`config.mk`:
```
export PLATFORM = ihp-sg13g2
export DESIGN_NAME = bpsk_rx_frame_ctrl
export DESIGN_NICKNAME = d
export VERILOG_FILES = /design/src/rtl/bpsk_rx_pkg.sv /design/src/rtl/bpsk_sync_detect.sv /design/src/rtl/bpsk_rx_frame_ctrl.sv
export SDC_FILE = /design/constraint.sdc
export NUM_CORES = 1
export LEC_CHECK = 0
export BUFFER_PORTS_ARGS = -buffer_cell sg13g2_buf_2
export CAP_MARGIN = 40
export CORE_ASPECT_RATIO = 1.75
export CORE_MARGIN = 35
export CORE_UTILIZATION = 44
export CTS_BUF_LIST = sg13g2_buf_4 sg13g2_buf_8
export DETAILED_ROUTE_END_ITERATION = 8
export HOLD_SLACK_MARGIN = 0.1
export SYNTH_ARGS = -nofsm -noshare
export SYNTH_HDL_FRONTEND = slang
export SYNTH_SLANG_ARGS = --single-unit
```
`constraint.sdc`:
```
create_clock -name clk -period 3.46 [get_ports clk]
set_input_delay 0.346 -clock clk [delete_from_list [all_inputs] [get_ports clk]]
set_output_delay 0.346 -clock clk [all_outputs]
set_load 0.03 [all_outputs]
```
`src/rtl/bpsk_rx_pkg.sv`:
```
// Shared types and constants for the BPSK receive frame controller.
package bpsk_rx_pkg;

  localparam int BYTE_W = 8;

  typedef enum logic [2:0] {
    IDLE,
    START,
    HUNT,
    LEN,
    PAYLOAD,
    CHECK
  } rx_state_t;

  typedef enum logic [1:0] {
    ERR_LEN,
    ERR_CSUM,
    ERR_TIMEOUT,
    ERR_OVERRUN
  } err_cause_t;

endpackage

```
`src/rtl/bpsk_sync_detect.sv`:
```
// Sync-word shift register with dual-polarity compare.
// The compare looks at the post-shift value so a match is known in the strobe cycle.
module bpsk_sync_detect #(
  parameter int                    SYNC_WIDTH = 16,
  parameter logic [SYNC_WIDTH-1:0] SYNC_WORD  = SYNC_WIDTH'(16'hA5C3)
) (
  input  logic clk,
  input  logic reset,
  input  logic clear,
  input  logic shift,
  input  logic bit_in,
  output logic match,
  output logic match_inv
);

  logic [SYNC_WIDTH-1:0] sr;
  logic [SYNC_WIDTH-1:0] sr_next;

  assign sr_next = {sr[SYNC_WIDTH-2:0], bit_in};

  always_ff @(posedge clk) begin
    if (reset || clear) begin
      sr <= '0;
    end else if (shift) begin
      sr <= sr_next;
    end
  end

  assign match     = shift && (sr_next == SYNC_WORD);
  assign match_inv = shift && (sr_next == ~SYNC_WORD);

endmodule

```
`src/rtl/bpsk_rx_frame_ctrl.sv`:
```
// BPSK receive sequencer: starts the demodulator, hunts sync in either polarity,
// frames a length-prefixed payload with an additive checksum and streams bytes out.
module bpsk_rx_frame_ctrl
  import bpsk_rx_pkg::*;
#(
  parameter int                    SYNC_WIDTH = 16,
  parameter logic [SYNC_WIDTH-1:0] SYNC_WORD  = SYNC_WIDTH'(16'hA5C3),
  parameter int                    MAX_LEN    = 64,
  parameter int                    TIMEOUT    = 1024
) (
  input  logic              clk,
  input  logic              reset,
  input  logic              enable,
  input  logic              bit_valid,
  input  logic              bit_value,
  output logic              demod_start,
  output logic [BYTE_W-1:0] byte_data,
  output logic              byte_valid,
  input  logic              byte_ready,
  output logic              frame_start,
  output logic              frame_end,
  output logic              frame_error,
  output logic              inverted,
  output logic              busy,
  output err_cause_t        err_cause
);

  localparam int                TW       = $clog2(TIMEOUT + 1);
  // Loaded on the strobe edge so expiry lands exactly TIMEOUT cycles after the strobe.
  localparam logic [TW-1:0]     TMO_LOAD = TW'(TIMEOUT - 2);
  localparam logic [BYTE_W-1:0] MAX_LEN_B = BYTE_W'(MAX_LEN);

  rx_state_t         state;
  logic [2:0]        bit_cnt;
  logic [BYTE_W-1:0] shreg;
  logic [BYTE_W-1:0] remaining;
  logic [BYTE_W-1:0] checksum;
  logic [TW-1:0]     tmo;

  logic              match;
  logic              match_inv;
  logic              acc_bit;
  logic [BYTE_W-1:0] byte_in;
  rx_state_t         fail_state;

  bpsk_sync_detect #(
    .SYNC_WIDTH (SYNC_WIDTH),
    .SYNC_WORD  (SYNC_WORD)
  ) u_sync (
    .clk       (clk),
    .reset     (reset),
    .clear     (state != HUNT),
    .shift     ((state == HUNT) && enable && bit_valid),
    .bit_in    (bit_value),
    .match     (match),
    .match_inv (match_inv)
  );

  assign acc_bit    = bit_value ^ inverted;
  assign byte_in    = {shreg[BYTE_W-2:0], acc_bit};
  assign fail_state = enable ? HUNT : IDLE;
  assign busy       = (state != IDLE);

  always_ff @(posedge clk) begin
    if (reset) begin
      state       <= IDLE;
      bit_cnt     <= '0;
      shreg       <= '0;
      remaining   <= '0;
      checksum    <= '0;
      tmo         <= '0;
      demod_start <= 1'b0;
      byte_data   <= '0;
      byte_valid  <= 1'b0;
      frame_start <= 1'b0;
      frame_end   <= 1'b0;
      frame_error <= 1'b0;
      inverted    <= 1'b0;
      err_cause   <= ERR_LEN;
    end else begin
      demod_start <= 1'b0;
      frame_start <= 1'b0;
      frame_end   <= 1'b0;
      frame_error <= 1'b0;
      if (byte_valid && byte_ready) byte_valid <= 1'b0;

      case (state)
        IDLE: if (enable) state <= START;
        START: begin
          demod_start <= 1'b1;
          state       <= HUNT;
        end
        HUNT: begin
          if (!enable) begin
            state <= IDLE;
          end else if (match || match_inv) begin
            inverted    <= !match;
            frame_start <= 1'b1;
            bit_cnt     <= '0;
            shreg       <= '0;
            tmo         <= TMO_LOAD;
            state       <= LEN;
          end
        end
        LEN, PAYLOAD, CHECK: begin
          if (bit_valid) begin
            tmo     <= TMO_LOAD;
            shreg   <= byte_in;
            bit_cnt <= bit_cnt + 3'd1;
            if (bit_cnt == 3'd7) begin
              if (state == LEN) begin
                if (byte_in == '0 || byte_in > MAX_LEN_B) begin
                  frame_error <= 1'b1;
                  err_cause   <= ERR_LEN;
                  state       <= fail_state;
                end else begin
                  remaining <= byte_in;
                  checksum  <= '0;
                  state     <= PAYLOAD;
                end
              end else if (state == PAYLOAD) begin
                // A handshake completing this cycle frees the slot, so only a stalled sink overruns.
                if (byte_valid && !byte_ready) begin
                  frame_error <= 1'b1;
                  err_cause   <= ERR_OVERRUN;
                  state       <= fail_state;
                end else begin
                  byte_data  <= byte_in;
                  byte_valid <= 1'b1;
                  checksum   <= checksum + byte_in;
                  remaining  <= remaining - 1'b1;
                  if (remaining == 8'd1) state <= CHECK;
                end
              end else begin
                if (byte_in == checksum) begin
                  frame_end <= 1'b1;
                end else begin
                  frame_error <= 1'b1;
                  err_cause   <= ERR_CSUM;
                end
                state <= fail_state;
              end
            end
          end else if (tmo == '0) begin
            frame_error <= 1'b1;
            err_cause   <= ERR_TIMEOUT;
            state       <= fail_state;
          end else begin
            tmo <= tmo - 1'b1;
          end
        end
        default: state <= IDLE;
      endcase
    end
  end

endmodule

```
======== After elaboration in Yosys (flattened, before gate mapping) ========
Index checks and enable logic that the tools add are counted.
storage, ports and cells
  register bits after elaboration ......... 71
  output and inout port bits .............. 17
  input bits .............................. 6
operators by class
  muxes and demuxes ....................... 60
  reductions and logical operators ........ 29
  eq/ne operators ......................... 26
  bitwise operators ....................... 8
  add/sub/neg operators ................... 4
  order comparisons ....................... 1
operators by type and width
  cell                   count
  $mux 8                 8
  $mux 11                4
  $mux 3                 14
  $pmux 11 s2            1
  $mux 7                 3
  $mux 1                 18
  $mux 2                 9
  $reduce_and 6->1       3
  $eq 16x15->1 const B   1
  $eq 16x16->1 const B   1
  $pmux 7 s2             1
  $pmux 3 s4             1
  $logic_not 11->1       1
  $sub 11x1->11 const B  1
  $ne 2x2->1 const B     5
  $eq 3x3->1 const B     3
  $ne 3x2->1 const B     3
  $ne 3x3->1 const B     3
  $add 8x8->8            1
  $eq 8x1->1 const B     1
  $eq 8x8->1             1
  $gt 8x7->1 const B     1
  $logic_not 8->1        1
  $reduce_and 4->1       2
  other kinds (22)       41

======== Logic depth before layout (Yosys ltp) ========
Gate-level depths: netlist of the first run.
  word-level depth ........................ 8
  gate-level depth with buffers ........... 12
  mapped depth without buffers ............ 7

======== By module ========
Synthesis of the first run repeated with hierarchy kept, for this count alone.
unflattened totals
  cell total of the unflattened synthesis .. 487
  area total of the unflattened synthesis .. 7313.2 um2
modules (own cells, without submodules)
  module              times used  area an instance (um2)  cells an instance
  bpsk_rx_frame_ctrl  1           5932.4                  404
  bpsk_sync_detect    1           1380.8                  83

======== Least setup slack after synthesis of the first run ========
OpenSTA, ideal clock, no wires.
  kind .................................... input -> register
  start ................................... in bit_value
  end ..................................... reg remaining[3]
  data arrival time ....................... 1406 ps
  setup slack ............................. 1933 ps
  cell stages on the path ................. 11
  required time ........................... 3340 ps
  library setup time ...................... 120 ps
  path buffers ............................ 4
  cells stage by stage .................... xor2_1 buf_2 or3_1 a221oi_1 buf_4 or3_1 buf_8 buf_16 a21o_1 a22oi_1 nor2_2
on the way
  word-level cells in the longest chain between the ends .. 5
  elaborated cells on any way between the ends .. 6
  those cells by class .................... order compare (1); eq/ne (1); bitwise (1); reduce/logical (3)
ends and longest elaborated chain
  what                                           line                       RTL
  start, declared                                bpsk_rx_frame_ctrl.sv:15   input logic bit_value,
  $xor 1x1->1 *                                  bpsk_rx_frame_ctrl.sv:59   assign acc_bit = bit_value ^ inverted;
  $gt 8x7->1 or $logic_not 8->1 (tied branches)  bpsk_rx_frame_ctrl.sv:112  if (byte_in == '0 || byte_in > MAX_LEN_B) begin
  $logic_or 1x1->1 *                             bpsk_rx_frame_ctrl.sv:112
  $ne 2x2->1 (no source line) *                  --
  $reduce_and 6->1 (no source line) *            --
  end signal, assigned                           bpsk_rx_frame_ctrl.sv:117  remaining <= byte_in;
  end signal, assigned                           bpsk_rx_frame_ctrl.sv:131  remaining <= remaining - 1'b1;
  end, declared                                  bpsk_rx_frame_ctrl.sv:36   logic [BYTE_W-1:0] remaining;
Mark *: on every way between the ends. The rest lies on a longest branch, timed or not.
A chain may end at the register's enable or synchronous reset.

======== Final worst setup path of the first run ========
  start ................................... reg state[2]
  end ..................................... reg checksum[4]
on the way
  word-level cells in the longest chain between the ends .. 3
  elaborated cells on any way between the ends .. 9
  those cells by class .................... eq/ne (5); mux (1); reduce/logical (3)
ends and longest elaborated chain
  what                                                 line                                                 RTL
  start, declared                                      bpsk_rx_frame_ctrl.sv:33                             rx_state_t state;
  start signal, assigned                               bpsk_rx_frame_ctrl.sv:115                            state <= fail_state;
  start signal, assigned                               bpsk_rx_frame_ctrl.sv:126                            state <= fail_state;
  start signal, assigned                               bpsk_rx_frame_ctrl.sv:141                            state <= fail_state;
  $eq 3x2->1 (tied with other cells)                   bpsk_rx_frame_ctrl.sv:87, bpsk_rx_frame_ctrl.sv:111
  $ne 2x2->1 (no source line) (tied with other cells)  --
  $reduce_and 6->1 (no source line)                    --
  end signal, assigned                                 bpsk_rx_frame_ctrl.sv:130                            checksum <= checksum + byte_in;
  end, declared                                        bpsk_rx_frame_ctrl.sv:37                             logic [BYTE_W-1:0] checksum;
Parallel ways exist; a longest one is shown, timed or not.

==> summary.md, run 1 <==
| Metric | Value |
|---|---|
| I/O Buffers | `22` |
| Arrival @ worst endpoint | `approximately 2.1 ns` |
| Setup TNS | `0 ns` |
| ANT nets after route | `0` |
| Io pins | `23` |
| VDD IR-drop max | `0.002673 V` |
| Largest net degree at the start of global routing | `17` |
| Crit path kind | `register to register` |
| Design Area, Final | `just under 9000 sq um` |
| CORE AREA | `17150 sq um` |
| Register bit total from synthesis | `71` |
| Die H | `246.6 um` |
| Post-CTS Resized | `0` |
| Routed WL | `14940 um` |
| TritonCTS clock tree | `done` |
| Clk sink count | `71` |
| Startpoint types | `register` |
| RSZ-0062 raised after global routing | `false` |
| MaxCap Viol Count | `0` |
| Max Fclk | `0.5057 GHz` |
| Initial core utilization | `45.74%` |
| Place WS | `between 1 and 1.5 ns` |
| Die Span X | `170.9 um` |
| Worst Slack Setup Final | `1.482 ns` |
| GRT Util Overall | `4.867%` |
| CP endpoint kind | `register` |
| First-pass GRT wire length | `23390 um` |
| Library cells used by synthesis | `37` |
| Grt ovf | `0` |
| Sequential element share of the synthesized area | `~44%` |
| Pins over their fanout limit | `1` |
| Avg Cell Area, Syn | `15.26 sq um` |
| Most common cell after layout, fill and taps aside | `nand2_1` |
| CP max FO | `8` |
| Number of tapcells | `0` |
| Cells after Synth | `514` |
| CTS max path bufs | `2` |
| Nets | `620` |
| Post-CTS Hold Fix Bufs | `0` |
| Worst hold path class | `register to register` |
| Number of global-route vias before repair | `3544` |
| Clock-pin slew on the worst setup and hold paths | `approximately 0.03 ns` |
| Placed Area | `between 8000 and 9000 sq um` |
| Most frequent cells in the layout | `nand2_1 (72), dfrbpq_1 (71), tiehi (71)` |
| Crit path time final | `1.978 ns` |
| Pwr per Cell Area | `245.3 nW/um^2` |
| GPL Wtd Cong | `0.4703` |
| Clock Skews | `roughly 0.0053 ns` |
| DR vias | `approximately 3800` |
| Area Overhead vs Synth | `10.53%` |
| Power Total | `0.002126 W` |
| N_diodes | `0` |
| Share of layout cells above drive strength 1 | `9.501%` |
| Initial antenna violation count | `0` |
| Setup violators final | `0` |
| Worst Max-Slew Pin Slew | `between 0.5 and 0.6 ns` |
| Post-layout util | `roughly half` |
| Root buffer selected by CTS | `buf_8` |
| Vias per Instance | `6.193` |
| Fin. max-slew vios | `0` |
| TritonCTS Buffers | `17` |
| # Post-CTS Setup Buffers | `0` |
| Final hold vios | `0` |
| Tcrit/Tclk final | `57.16%` |
| Drt pass-1 iters | `4` |
| Failing checks | `max-fanout violations` |
| CP Data Required Time | `3.57 ns` |
| Wire length per cell | `24.05 um` |
| HPWL after DPL | `11600 um` |
| DRC Markers | `0` |
| Synthesized cell area | `about 7800 sq um` |
| Detailed router's first-iteration violation count | `approximately 230` |
| Leak Pwr | `551.2 nW` |
| Slew headroom | `79.83%` |
| CTS H-Tree Depth | `4` |
| Status | `complete, but fails checks` |
| Warnings from Yosys | `1` |
| Die ar. | `around 42000 sq um` |
| Worst skew pair latency | `about 0.23 ns` |
| Placement Rows | `45` |
==> state kept, by name (all words and copies together) (netlist names) <==
signal       cells
frame_error      1
state            3
bit_cnt          3
tmo             11
remaining        8
err_cause        2
byte_data        8
inverted         1
demod_start      1
frame_end        1
shreg            7
frame_start      1
u_sync.sr       15
byte_valid       1
checksum         8
==> per-stage QoR <==
| stage | hold slack [ns] | std cells |
|---|---|---|
| 6_report | 0.2794 | 621 |
| 5_1_grt | 0.2964 | 621 |
| 4_1_cts | 0.2769 | 621 |
| 3_5_place_dp | 0.2692 | 595 |
| 3_3_place_gp | 0.2666 | 595 |
| 2_1_floorplan | 0.2551 | 584 |
==> per-layer routing <==
layer   global-route usage [%]  wire length [um]
Metal5                       0                24
Metal4                  0.1038               816
Metal3                   6.030              5172
Metal2                   14.15              8923
==> power breakdown <==
group | switching [W] | internal [W] | total (W)
sequential | 0.0000252 | 0.00117 | 0.00120
clock | 0.000234 | 0.000365 | 0.000599
combinational | 0.000211 | 0.000120 | 0.000331
==> cells in the mapped netlist <==
cell / number / area share, %
nand2b_2: 1 / 0.19
buf_1: 22 / 2.0
nor2_2: 7 / 0.97
nor3_2: 2 / 0.42
dfrbpq_1: 71 / 44
a22oi_1: 15 / 2.1
nand3_1: 11 / 1.3
a221oi_1: 7 / 1.3
a21oi_1: 54 / 6.2
nor3_1: 22 / 2.5
and2_1: 10 / 1.2
nand4_1: 6 / 0.83
buf_8: 7 / 2.1
xor2_1: 10 / 1.9
or2_2: 1 / 0.14
nor4_2: 4 / 1.1
nand3b_1: 12 / 1.9
nor2_1: 45 / 4.2
nand2_2: 2 / 0.28
nor4_1: 8 / 1.1
a21oi_2: 3 / 0.56
mux2_1: 6 / 1.4
nand2_1: 72 / 6.7
buf_2: 6 / 0.69
and4_1: 1 / 0.19
or2_1: 1 / 0.12
a21o_1: 5 / 0.81
nand2b_1: 10 / 1.2
xnor2_1: 8 / 1.5
o21ai_1: 38 / 4.4
buf_16: 2 / 1.2
nor2b_1: 11 / 1.3
inv_1: 18 / 1.2
or4_1: 4 / 0.74
tiehi: 1 / 0.093
buf_4: 7 / 1.3
or3_1: 4 / 0.65
==> layout make-up <==
type                    count  area (sq um)
repair buffers             55         439.1
fillers                  1064          8479
clock buffers              17         401.0
tie cells                  71         515.3
clock inverters             9         48.99
flip-flops and latches     71          3478
inverters                  18         97.98
multi-input cells         380          3687
==> worst max-delay path: stages, from the launching register on <==
cell and delay (ns):
dfrbpq_1 0.24, nand3b_1 0.24, buf_1 0.19, nand2_2 0.06, nand4_1 0.31, or3_1 0.31
buf_1 0.17, or3_1 0.15, mux2_1 0.12, a21oi_1 0.07
==> kinds of logic after synthesis <==
| group | synth area share (%) |
|---|---|
| compound gates | 15.38 |
| mux | 1.388 |
| other cells | 0.09256 |
| buf+inv | 8.538 |
| xor+xnor | 3.332 |
| simple gates | 26.91 |
| flops | 44.36 |
==> worst paths after layout <==
path              depth (start not counted)          end  startpoint  slack [ns]
hold reg to reg                           2      tmo[10]     tmo[10]        0.28
setup reg to reg                          9  checksum[4]    state[2]        1.48
setup / recovery                          9  checksum[4]    state[2]        1.48
hold / removal                            2      tmo[10]     tmo[10]        0.28
Power figures use the tool's default switching activity.
==> inputs of run 2 (changes only) <==
- clock period: 3.46 -> 1.8 ns (I/O delays scaled with it)
==> run 2 against run 1 <==
- the flow still finishes with violations (max-fanout violations)
- clock power increased by 90%
- flip-flop and latch count did not move
- clock skew hardly changed
- cell count rose by 1.4%
- utilization up 0.48 points
- sequential share of layout area shrank 0.37 points
- non-clock buffer count up 9
- critical path type unchanged
- largest cell class unchanged
- highest routed layer is now Metal4
==> summary.md, run 2 (synthesis results as in run 1) <==
| Metric | Value |
|---|---|
| Clock-pin slew on the worst setup and hold paths | `0.03 ns (about the same)` |
| TritonCTS Buffers | `17 (unchanged)` |
| Leak Pwr | `553.7 nW (+0.45%)` |
| Nets | `629 (+1.5%)` |
| Most frequent cells in the layout | `nand2_1 (72), dfrbpq_1 (71), tiehi (71)` |
| Clk sink count | `71 (unchanged)` |
| Die H | `246.6 um (unchanged)` |
| CP max FO | `8 (unchanged)` |
| Largest net degree at the start of global routing | `17 (unchanged)` |
| RSZ-0062 raised after global routing | `false` |
| Crit-path most repeated cell | `buf_1` |
| Setup TNS | `0 ns (unchanged)` |
| CP Data Required Time | `1.91 ns (-1.66 ns)` |
| ANT nets after route | `0 (unchanged)` |
| Buf+Inv Stages, Crit Path | `2 (unchanged)` |
| R2R setup slack | `0.16 ns (-1.33 ns)` |
| Biggest register | `u_sync.sr` |
| Worst skew pair latency | `0.23 ns (about the same)` |
| First-pass GRT wire length | `22890 um (-2.1%)` |
| Biggest regs | `u_sync.sr (15), tmo (11)` |
| Vias per Instance | `5.919 (-4.4%)` |
| I/O Buffers | `22 (unchanged)` |
| Tcrit/Tclk final | `91.28% (+34 points)` |
| Hold wc startpoint | `reset` |
| Reg-to-reg startpoint | `state[2]` |
| Number of tapcells | `0 (unchanged)` |
| WHS Path Cells | `2 (unchanged)` |
| Detailed router's first-iteration violation count | `205 (-12%)` |
| Initial core utilization | `45.74% (unchanged)` |
| GRT Util Overall | `4.774% (-0.093 points)` |
| Pins over their fanout limit | `1 (unchanged)` |
| Critical R2R Capture | `state[0]` |
| Worst Max-Slew Pin Slew | `0.3357 ns (-0.1699 ns)` |
| Placed Area | `8286 sq um (+0.84%)` |
| VDD IR-drop max | `0.005128 V (+92%)` |
| CP endpoint kind | `register` |
| Crit path cell chain | `nand3b_1 > buf_1 > buf_1 > and2_1 > a21o_1 > o21ai_1 > a21oi_1 > nor2_1 > nor3_1` |
| GPL Wtd Cong | `0.4774 (+1.5%)` |
| Initial antenna violation count | `0 (unchanged)` |
| Die ar. | `42150 sq um (unchanged)` |
| Final hold vios | `0 (unchanged)` |
| HPWL after DPL | `11270 um (-2.8%)` |
| Power Total | `0.004080 W (+92%)` |
| Routed WL | `14610 um (-2.2%)` |
| Wire length per cell | `23.20 um (-3.6%)` |
| R2R cell count | `9 (unchanged)` |
| Placement Rows | `45 (unchanged)` |
| Crit path kind | `register to register` |
| CTS H-Tree Depth | `4 (unchanged)` |
| Post-CTS Hold Fix Bufs | `0 (unchanged)` |
| Hold Slack | `0.1398 ns (-0.1396 ns)` |
| DRC Markers | `0 (unchanged)` |
| TritonCTS clock tree | `done` |
| Pwr per Cell Area | `466.4 nW/um^2 (+90%)` |
| Slowest cell delay on critical path | `0.25 ns (-0.06 ns)` |
| CORE AREA | `17150 sq um (unchanged)` |
| Share of layout cells above drive strength 1 | `10.00% (+0.50 points)` |
| Grt ovf | `0 (unchanged)` |
| Drt pass-1 iters | `4 (unchanged)` |
| FILL cells | `1037 (-2.5%)` |
| CP max stage cell | `nand3b_1` |
| Endpoint, Worst Hold | `frame_error` |
| Kind of cell adding the most delay to the critical path | `simple AND/OR/NAND/NOR gates` |
| Die Span X | `170.9 um (unchanged)` |
| N_diodes | `0 (unchanged)` |
| Crit path time final | `1.643 ns (-0.3346 ns)` |
| Max Fclk | `0.6086 GHz (+20%)` |
| Setup violators final | `0 (unchanged)` |
| Largest register FFs | `15 (unchanged)` |
| Fin. max-slew vios | `0 (unchanged)` |
| Startpoint types | `register` |
| Io pins | `23 (unchanged)` |
| Failing checks | `max-fanout violations` |
| CTS max path bufs | `2 (unchanged)` |
| DR vias | `3729 (-3.0%)` |
| Root buffer selected by CTS | `buf_8` |
| Number of global-route vias before repair | `3491 (-1.5%)` |
| Status | `complete, but fails checks` |
| Area Overhead vs Synth | `11.57%` |
| Most common cell after layout, fill and taps aside | `nand2_1` |
| MaxCap Viol Count | `0 (unchanged)` |
| Slew headroom | `86.61% (+6.8 points)` |
| Clock Skews | `0.005561 ns (+0.0002135 ns)` |
| Arrival @ worst endpoint | `1.75 ns (-0.33 ns)` |
| Design Area, Final | `8749 sq um (+0.94%)` |
| Worst hold path class | `primary input to register` |
| Stages on worst setup path | `9 (unchanged)` |
==> run 2: cell count changes in the layout (fill, tap and decap cells not counted) <==
| cell | delta |
|---|---|
| and2_2 | +1 |
| and2_1 | -1 |
| nor4_1 | -1 |
| nor4_2 | +1 |
| buf_1 | +7 |
| buf_2 | +2 |
==> run 2: what timing repair did <==
item                                    in CTS  in global routing
gates resized for setup                      0                  2
endpoints found under the setup margin       0                  2
setup buffers                                0                  0
==> run 2: worst max path at each step <==
stage	from	end	slack [ns]
6_report	state[2]	state[0]	0.16
5_1_grt	state[2]	checksum[0]	0.01
4_1_cts	state[2]	state[0]	0.16
3_5_place_dp	state[2]	checksum[0]	0.19
3_3_place_gp	bit_value	checksum[6]	0.20
2_1_floorplan	inverted	remaining[3]	0.33
==> run 2: layer usage <==
metal | routed length [um] | vias up | part of all wire, % | global-route usage (%)
Metal2 | 8755 | 1666 | 60 | 13.47
Metal5 | 0 | - | 0 | 0
Metal3 | 5288 | 89 | 36 | 6.314
Metal1 | - | 1974 | - | -
Metal4 | 569 | 0 | 3.9 | 0.01038
==> run 2: per-stage QoR <==
stage | worst slack, ns | instances | utilization, %
floorplan | 0.3324 | 584 | -
global placement | 0.1994 | 604 | 48.33
detailed placement | 0.1877 | 604 | 48.33
CTS | 0.1617 | 630 | 50.95
global route | 0.01277 | 630 | 51.03
finish | 0.1570 | 630 | 51.03
==> run 2: area by class of cell <==
class,instances,area [sq um],share of cell area (%)
clock buffers,17,401.0,4.583
clock inverters,9,48.99,0.5599
inverters,18,97.98,1.120
multi-input cells,380,3700,42.29
flip-flops and latches,71,3478,39.76
tie cells,71,515.3,5.890
repair buffers,64,508.0,5.807
==> run 2: report_power, final <==
group	switching [W]	internal, W
registers	0.0000554	0.00225
clock network	0.000442	0.000701
logic	0.000394	0.000235
==> inputs of run 3 (changes only) <==
- ABC_AREA: unset -> 1
==> run 3 against run 2 <==
- the flow still finishes with violations (max-fanout violations)
- first-iteration DRC count rose by 15%
- largest power group unchanged
- synthesized cell count decreased by 11%
- worst setup slack better by 0.035 ns
- via count down 9.2%
- cell area decreased by 7.4%
==> summary.md, run 3 <==
| Metric | Value |
|---|---|
| Status | `complete, but fails checks` |
| Failing checks | `max-fanout violations` |
| Simple-Gate Fraction of Synth Area | `21.09% (-5.8 points)` |
| Largest register FFs | `15 (unchanged)` |
| Drt pass-1 iters | `4 (unchanged)` |
| Avg Cell Area, Syn | `15.04 sq um (-1.4%)` |
| Root buffer selected by CTS | `buf_8` |
| N_diodes | `0 (unchanged)` |
| Worst Max-Slew Pin Slew | `0.2945 ns (-0.04125 ns)` |
| Area share of the largest cell type after synthesis | `50.72% (+6.4 points)` |
| Final hold vios | `0 (unchanged)` |
| Biggest register | `u_sync.sr` |
| Hold wc startpoint | `reset` |
| Most frequent cells in the layout | `dfrbpq_1 (71), tiehi (71), inv_1 (67)` |
| TritonCTS Buffers | `17 (unchanged)` |
| WL Metal4 | `681 um (+20%)` |
| Routed WL | `13240 um (-9.4%)` |
| Largest net degree at the start of global routing | `17 (unchanged)` |
| I/O Buffers | `22 (unchanged)` |
| Leak Pwr | `452.0 nW (-18%)` |
| Crit path kind | `register to register` |
| Io pins | `23 (unchanged)` |
| Tcrit/Tclk final | `89.35% (-1.9 points)` |
| TritonCTS clock tree | `done` |
| Fin. max-slew vios | `0 (unchanged)` |
| GPL Wtd Cong | `0.4883 (+2.3%)` |
| Slew headroom | `88.26% (+1.6 points)` |
| Clock-pin slew on the worst setup and hold paths | `0.03 ns (about the same)` |
| CP max FO | `8 (unchanged)` |
| Library cells used by synthesis | `31 (-16%)` |
| Number of global-route vias before repair | `3185 (-8.8%)` |
| Reg-to-reg startpoint | `inverted` |
| Biggest regs | `u_sync.sr (15), tmo (11)` |
| Worst Setup SP | `inverted` |
| Synthesized cell area | `6858 sq um (-13%)` |
| Wire length per cell | `22.51 um (-3.0%)` |
| Placed cells | `562 (-7.0%)` |
| GRT Util Overall | `4.785% (+0.011 points)` |
| HPWL after DPL | `10490 um (-7.0%)` |
| Main combinational cell family by area after synthesis | `simple AND/OR/NAND/NOR gates` |
| DR vias | `3387 (-9.2%)` |
| XOR/XNOR Fraction of Synth Area | `3.598% (+0.27 points)` |
| Cells after Synth | `456 (-11%)` |
| Most frequent cell after synthesis | `dfrbpq_1` |
| MaxCap Viol Count | `0 (unchanged)` |
| Share of layout cells above drive strength 1 | `11.05% (+1.1 points)` |
| Mux cell area share after synthesis | `0% (-1.4 points)` |
| Worst hold path class | `primary input to register` |
| CP Data Required Time | `1.90 ns (about the same)` |
| Register bit total from synthesis | `71 (unchanged)` |
| Post-synthesis compound-gate area fraction | `17.17% (+1.8 points)` |
| Max Fclk | `0.6217 GHz (+2.2%)` |
| Hold Slack | `0.1435 ns (+0.003707 ns)` |
| Arrival @ worst endpoint | `1.71 ns (-0.04 ns)` |
| Setup TNS | `0 ns (unchanged)` |
| CP endpoint kind | `register` |
| Metal2 WL | `7642 um (-13%)` |
| Placement Rows | `42 (-6.7%)` |
| Top cells by count, synth | `dfrbpq_1 (71), a21oi_1 (58), inv_1 (58)` |
| Pwr per Cell Area | `540.8 nW/um^2 (+16%)` |
| DR top layer | `Metal5` |
| VDD IR-drop max | `0.006628 V (+29%)` |
| Setup violators final | `0 (unchanged)` |
| Area leader, netlist | `dfrbpq_1` |
| Power Total | `0.004383 W (+7.4%)` |
| Grt ovf | `0 (unchanged)` |
| Clk sink count | `71 (unchanged)` |
| Ranking of synthesized cells by area | `dfrbpq_1 (51%), a21oi_1 (7.7%), o21ai_1 (6.6%), nand2_1 (5.0%), inv_1 (4.6%)` |
| Clock Skews | `0.006134 ns (+0.0005734 ns)` |
| First-pass GRT wire length | `20510 um (-10%)` |
| Warnings from Yosys | `1 (unchanged)` |
| Die Span X | `164.4 um (-3.8%)` |
| Detailed router's first-iteration violation count | `235 (+15%)` |
| Startpoint types | `register` |
| Area Overhead vs Synth | `18.17%` |
| Die ar. | `38650 sq um (-8.3%)` |
| RSZ-0062 raised after global routing | `false` |
| Pins over their fanout limit | `1 (unchanged)` |
| Non-filler cells, final | `588 (-6.7%)` |
| WL Metal3 | `4876 um (-7.8%)` |
| Crit path time final | `1.608 ns (-0.03463 ns)` |
| Main synth FF type | `dfrbpq_1` |
| Nets | `587 (-6.7%)` |
| Initial antenna violation count | `0 (unchanged)` |
| ANT nets after route | `0 (unchanged)` |
| Initial core utilization | `45.92% (+0.18 points)` |
| Post-CTS Hold Fix Bufs | `0 (unchanged)` |
| CTS H-Tree Depth | `4 (unchanged)` |
| Vias per Instance | `5.760 (-2.7%)` |
| CTS max path bufs | `2 (unchanged)` |
| DRC Markers | `0 (unchanged)` |
| Sequential element share of the synthesized area | `50.72% (+6.4 points)` |
| Die H | `235.2 um (-4.6%)` |
| CORE AREA | `14940 sq um (-13%)` |
| Number of tapcells | `0 (unchanged)` |
| Worst skew pair latency | `0.23 ns (about the same)` |
| FILL cells | `878 (-15%)` |
run 3: worst paths after layout:
check                       to  slack [ns]  cells after the start
setup / recovery   checksum[6]        0.19                     11
hold reg to reg   byte_data[2]        0.28                      2
hold / removal    remaining[6]        0.14                      2
setup reg to reg   checksum[6]        0.19                     11
run 3: report_power, final:
| group | switching, W | internal, W | total (W) |
|---|---|---|---|
| registers | 0.0000721 | 0.00233 | 0.00241 |
| logic | 0.000569 | 0.000258 | 0.000827 |
| clock network | 0.000448 | 0.000701 | 0.00115 |
| total | 0.00109 | 0.00329 | 0.00438 |
run 3: routing by layer:
metal | GRT usage (%) | up-vias
Metal1 | - | 1791
Metal2 | 13.49 | 1483
Metal3 | 6.235 | 109
Metal4 | 0.1843 | 4
Metal5 | 0 | -
run 3: worst max-delay path, cell delays in order, from the launching register on:
cell	delay (ns)
dfrbpq_1	0.21
xnor2_1	0.18
nand4_1	0.15
xnor2_1	0.13
o21ai_1	0.09
nand2_1	0.12
inv_1	0.06
nand2_2	0.10
nor2_2	0.17
and2_1	0.13
o21ai_1	0.06
a21oi_1	0.07
run 3: layout make-up:
| class | instances | area [sq um] | area share (%) |
|---|---|---|---|
| tie | 71 | 515.3 | 6.358 |
| clock buffer | 17 | 401.0 | 4.947 |
| sequential | 71 | 3478 | 42.91 |
| multi-input combinational | 306 | 2889 | 35.64 |
| timing repair buffer | 51 | 417.3 | 5.149 |
| clock inverter | 9 | 48.99 | 0.6044 |
| inverter | 63 | 355.6 | 4.388 |
run 3: kinds of logic after synthesis:
family / count (synthesis)
buf+inv: 78
xor+xnor: 17
other cells: 1
compound gates: 124
flops: 71
simple gates: 165
run 3: timing repair:
item                                    in CTS  in global routing
endpoints found under the setup margin       0                  5
gates resized for setup                      0                  2
setup buffers                                0                  0
run 3: stage by stage:
stage | area [sq um] | util, % | setup WS, ns
global route | 8105 | 54.26 | 0.002735
detailed placement | 7637 | 51.13 | 0.1363
floorplan | 7366 | - | 0.3258
global placement | 7637 | 51.13 | 0.2004
finish | 8105 | 54.26 | 0.1916
CTS | 8087 | 54.14 | 0.1790
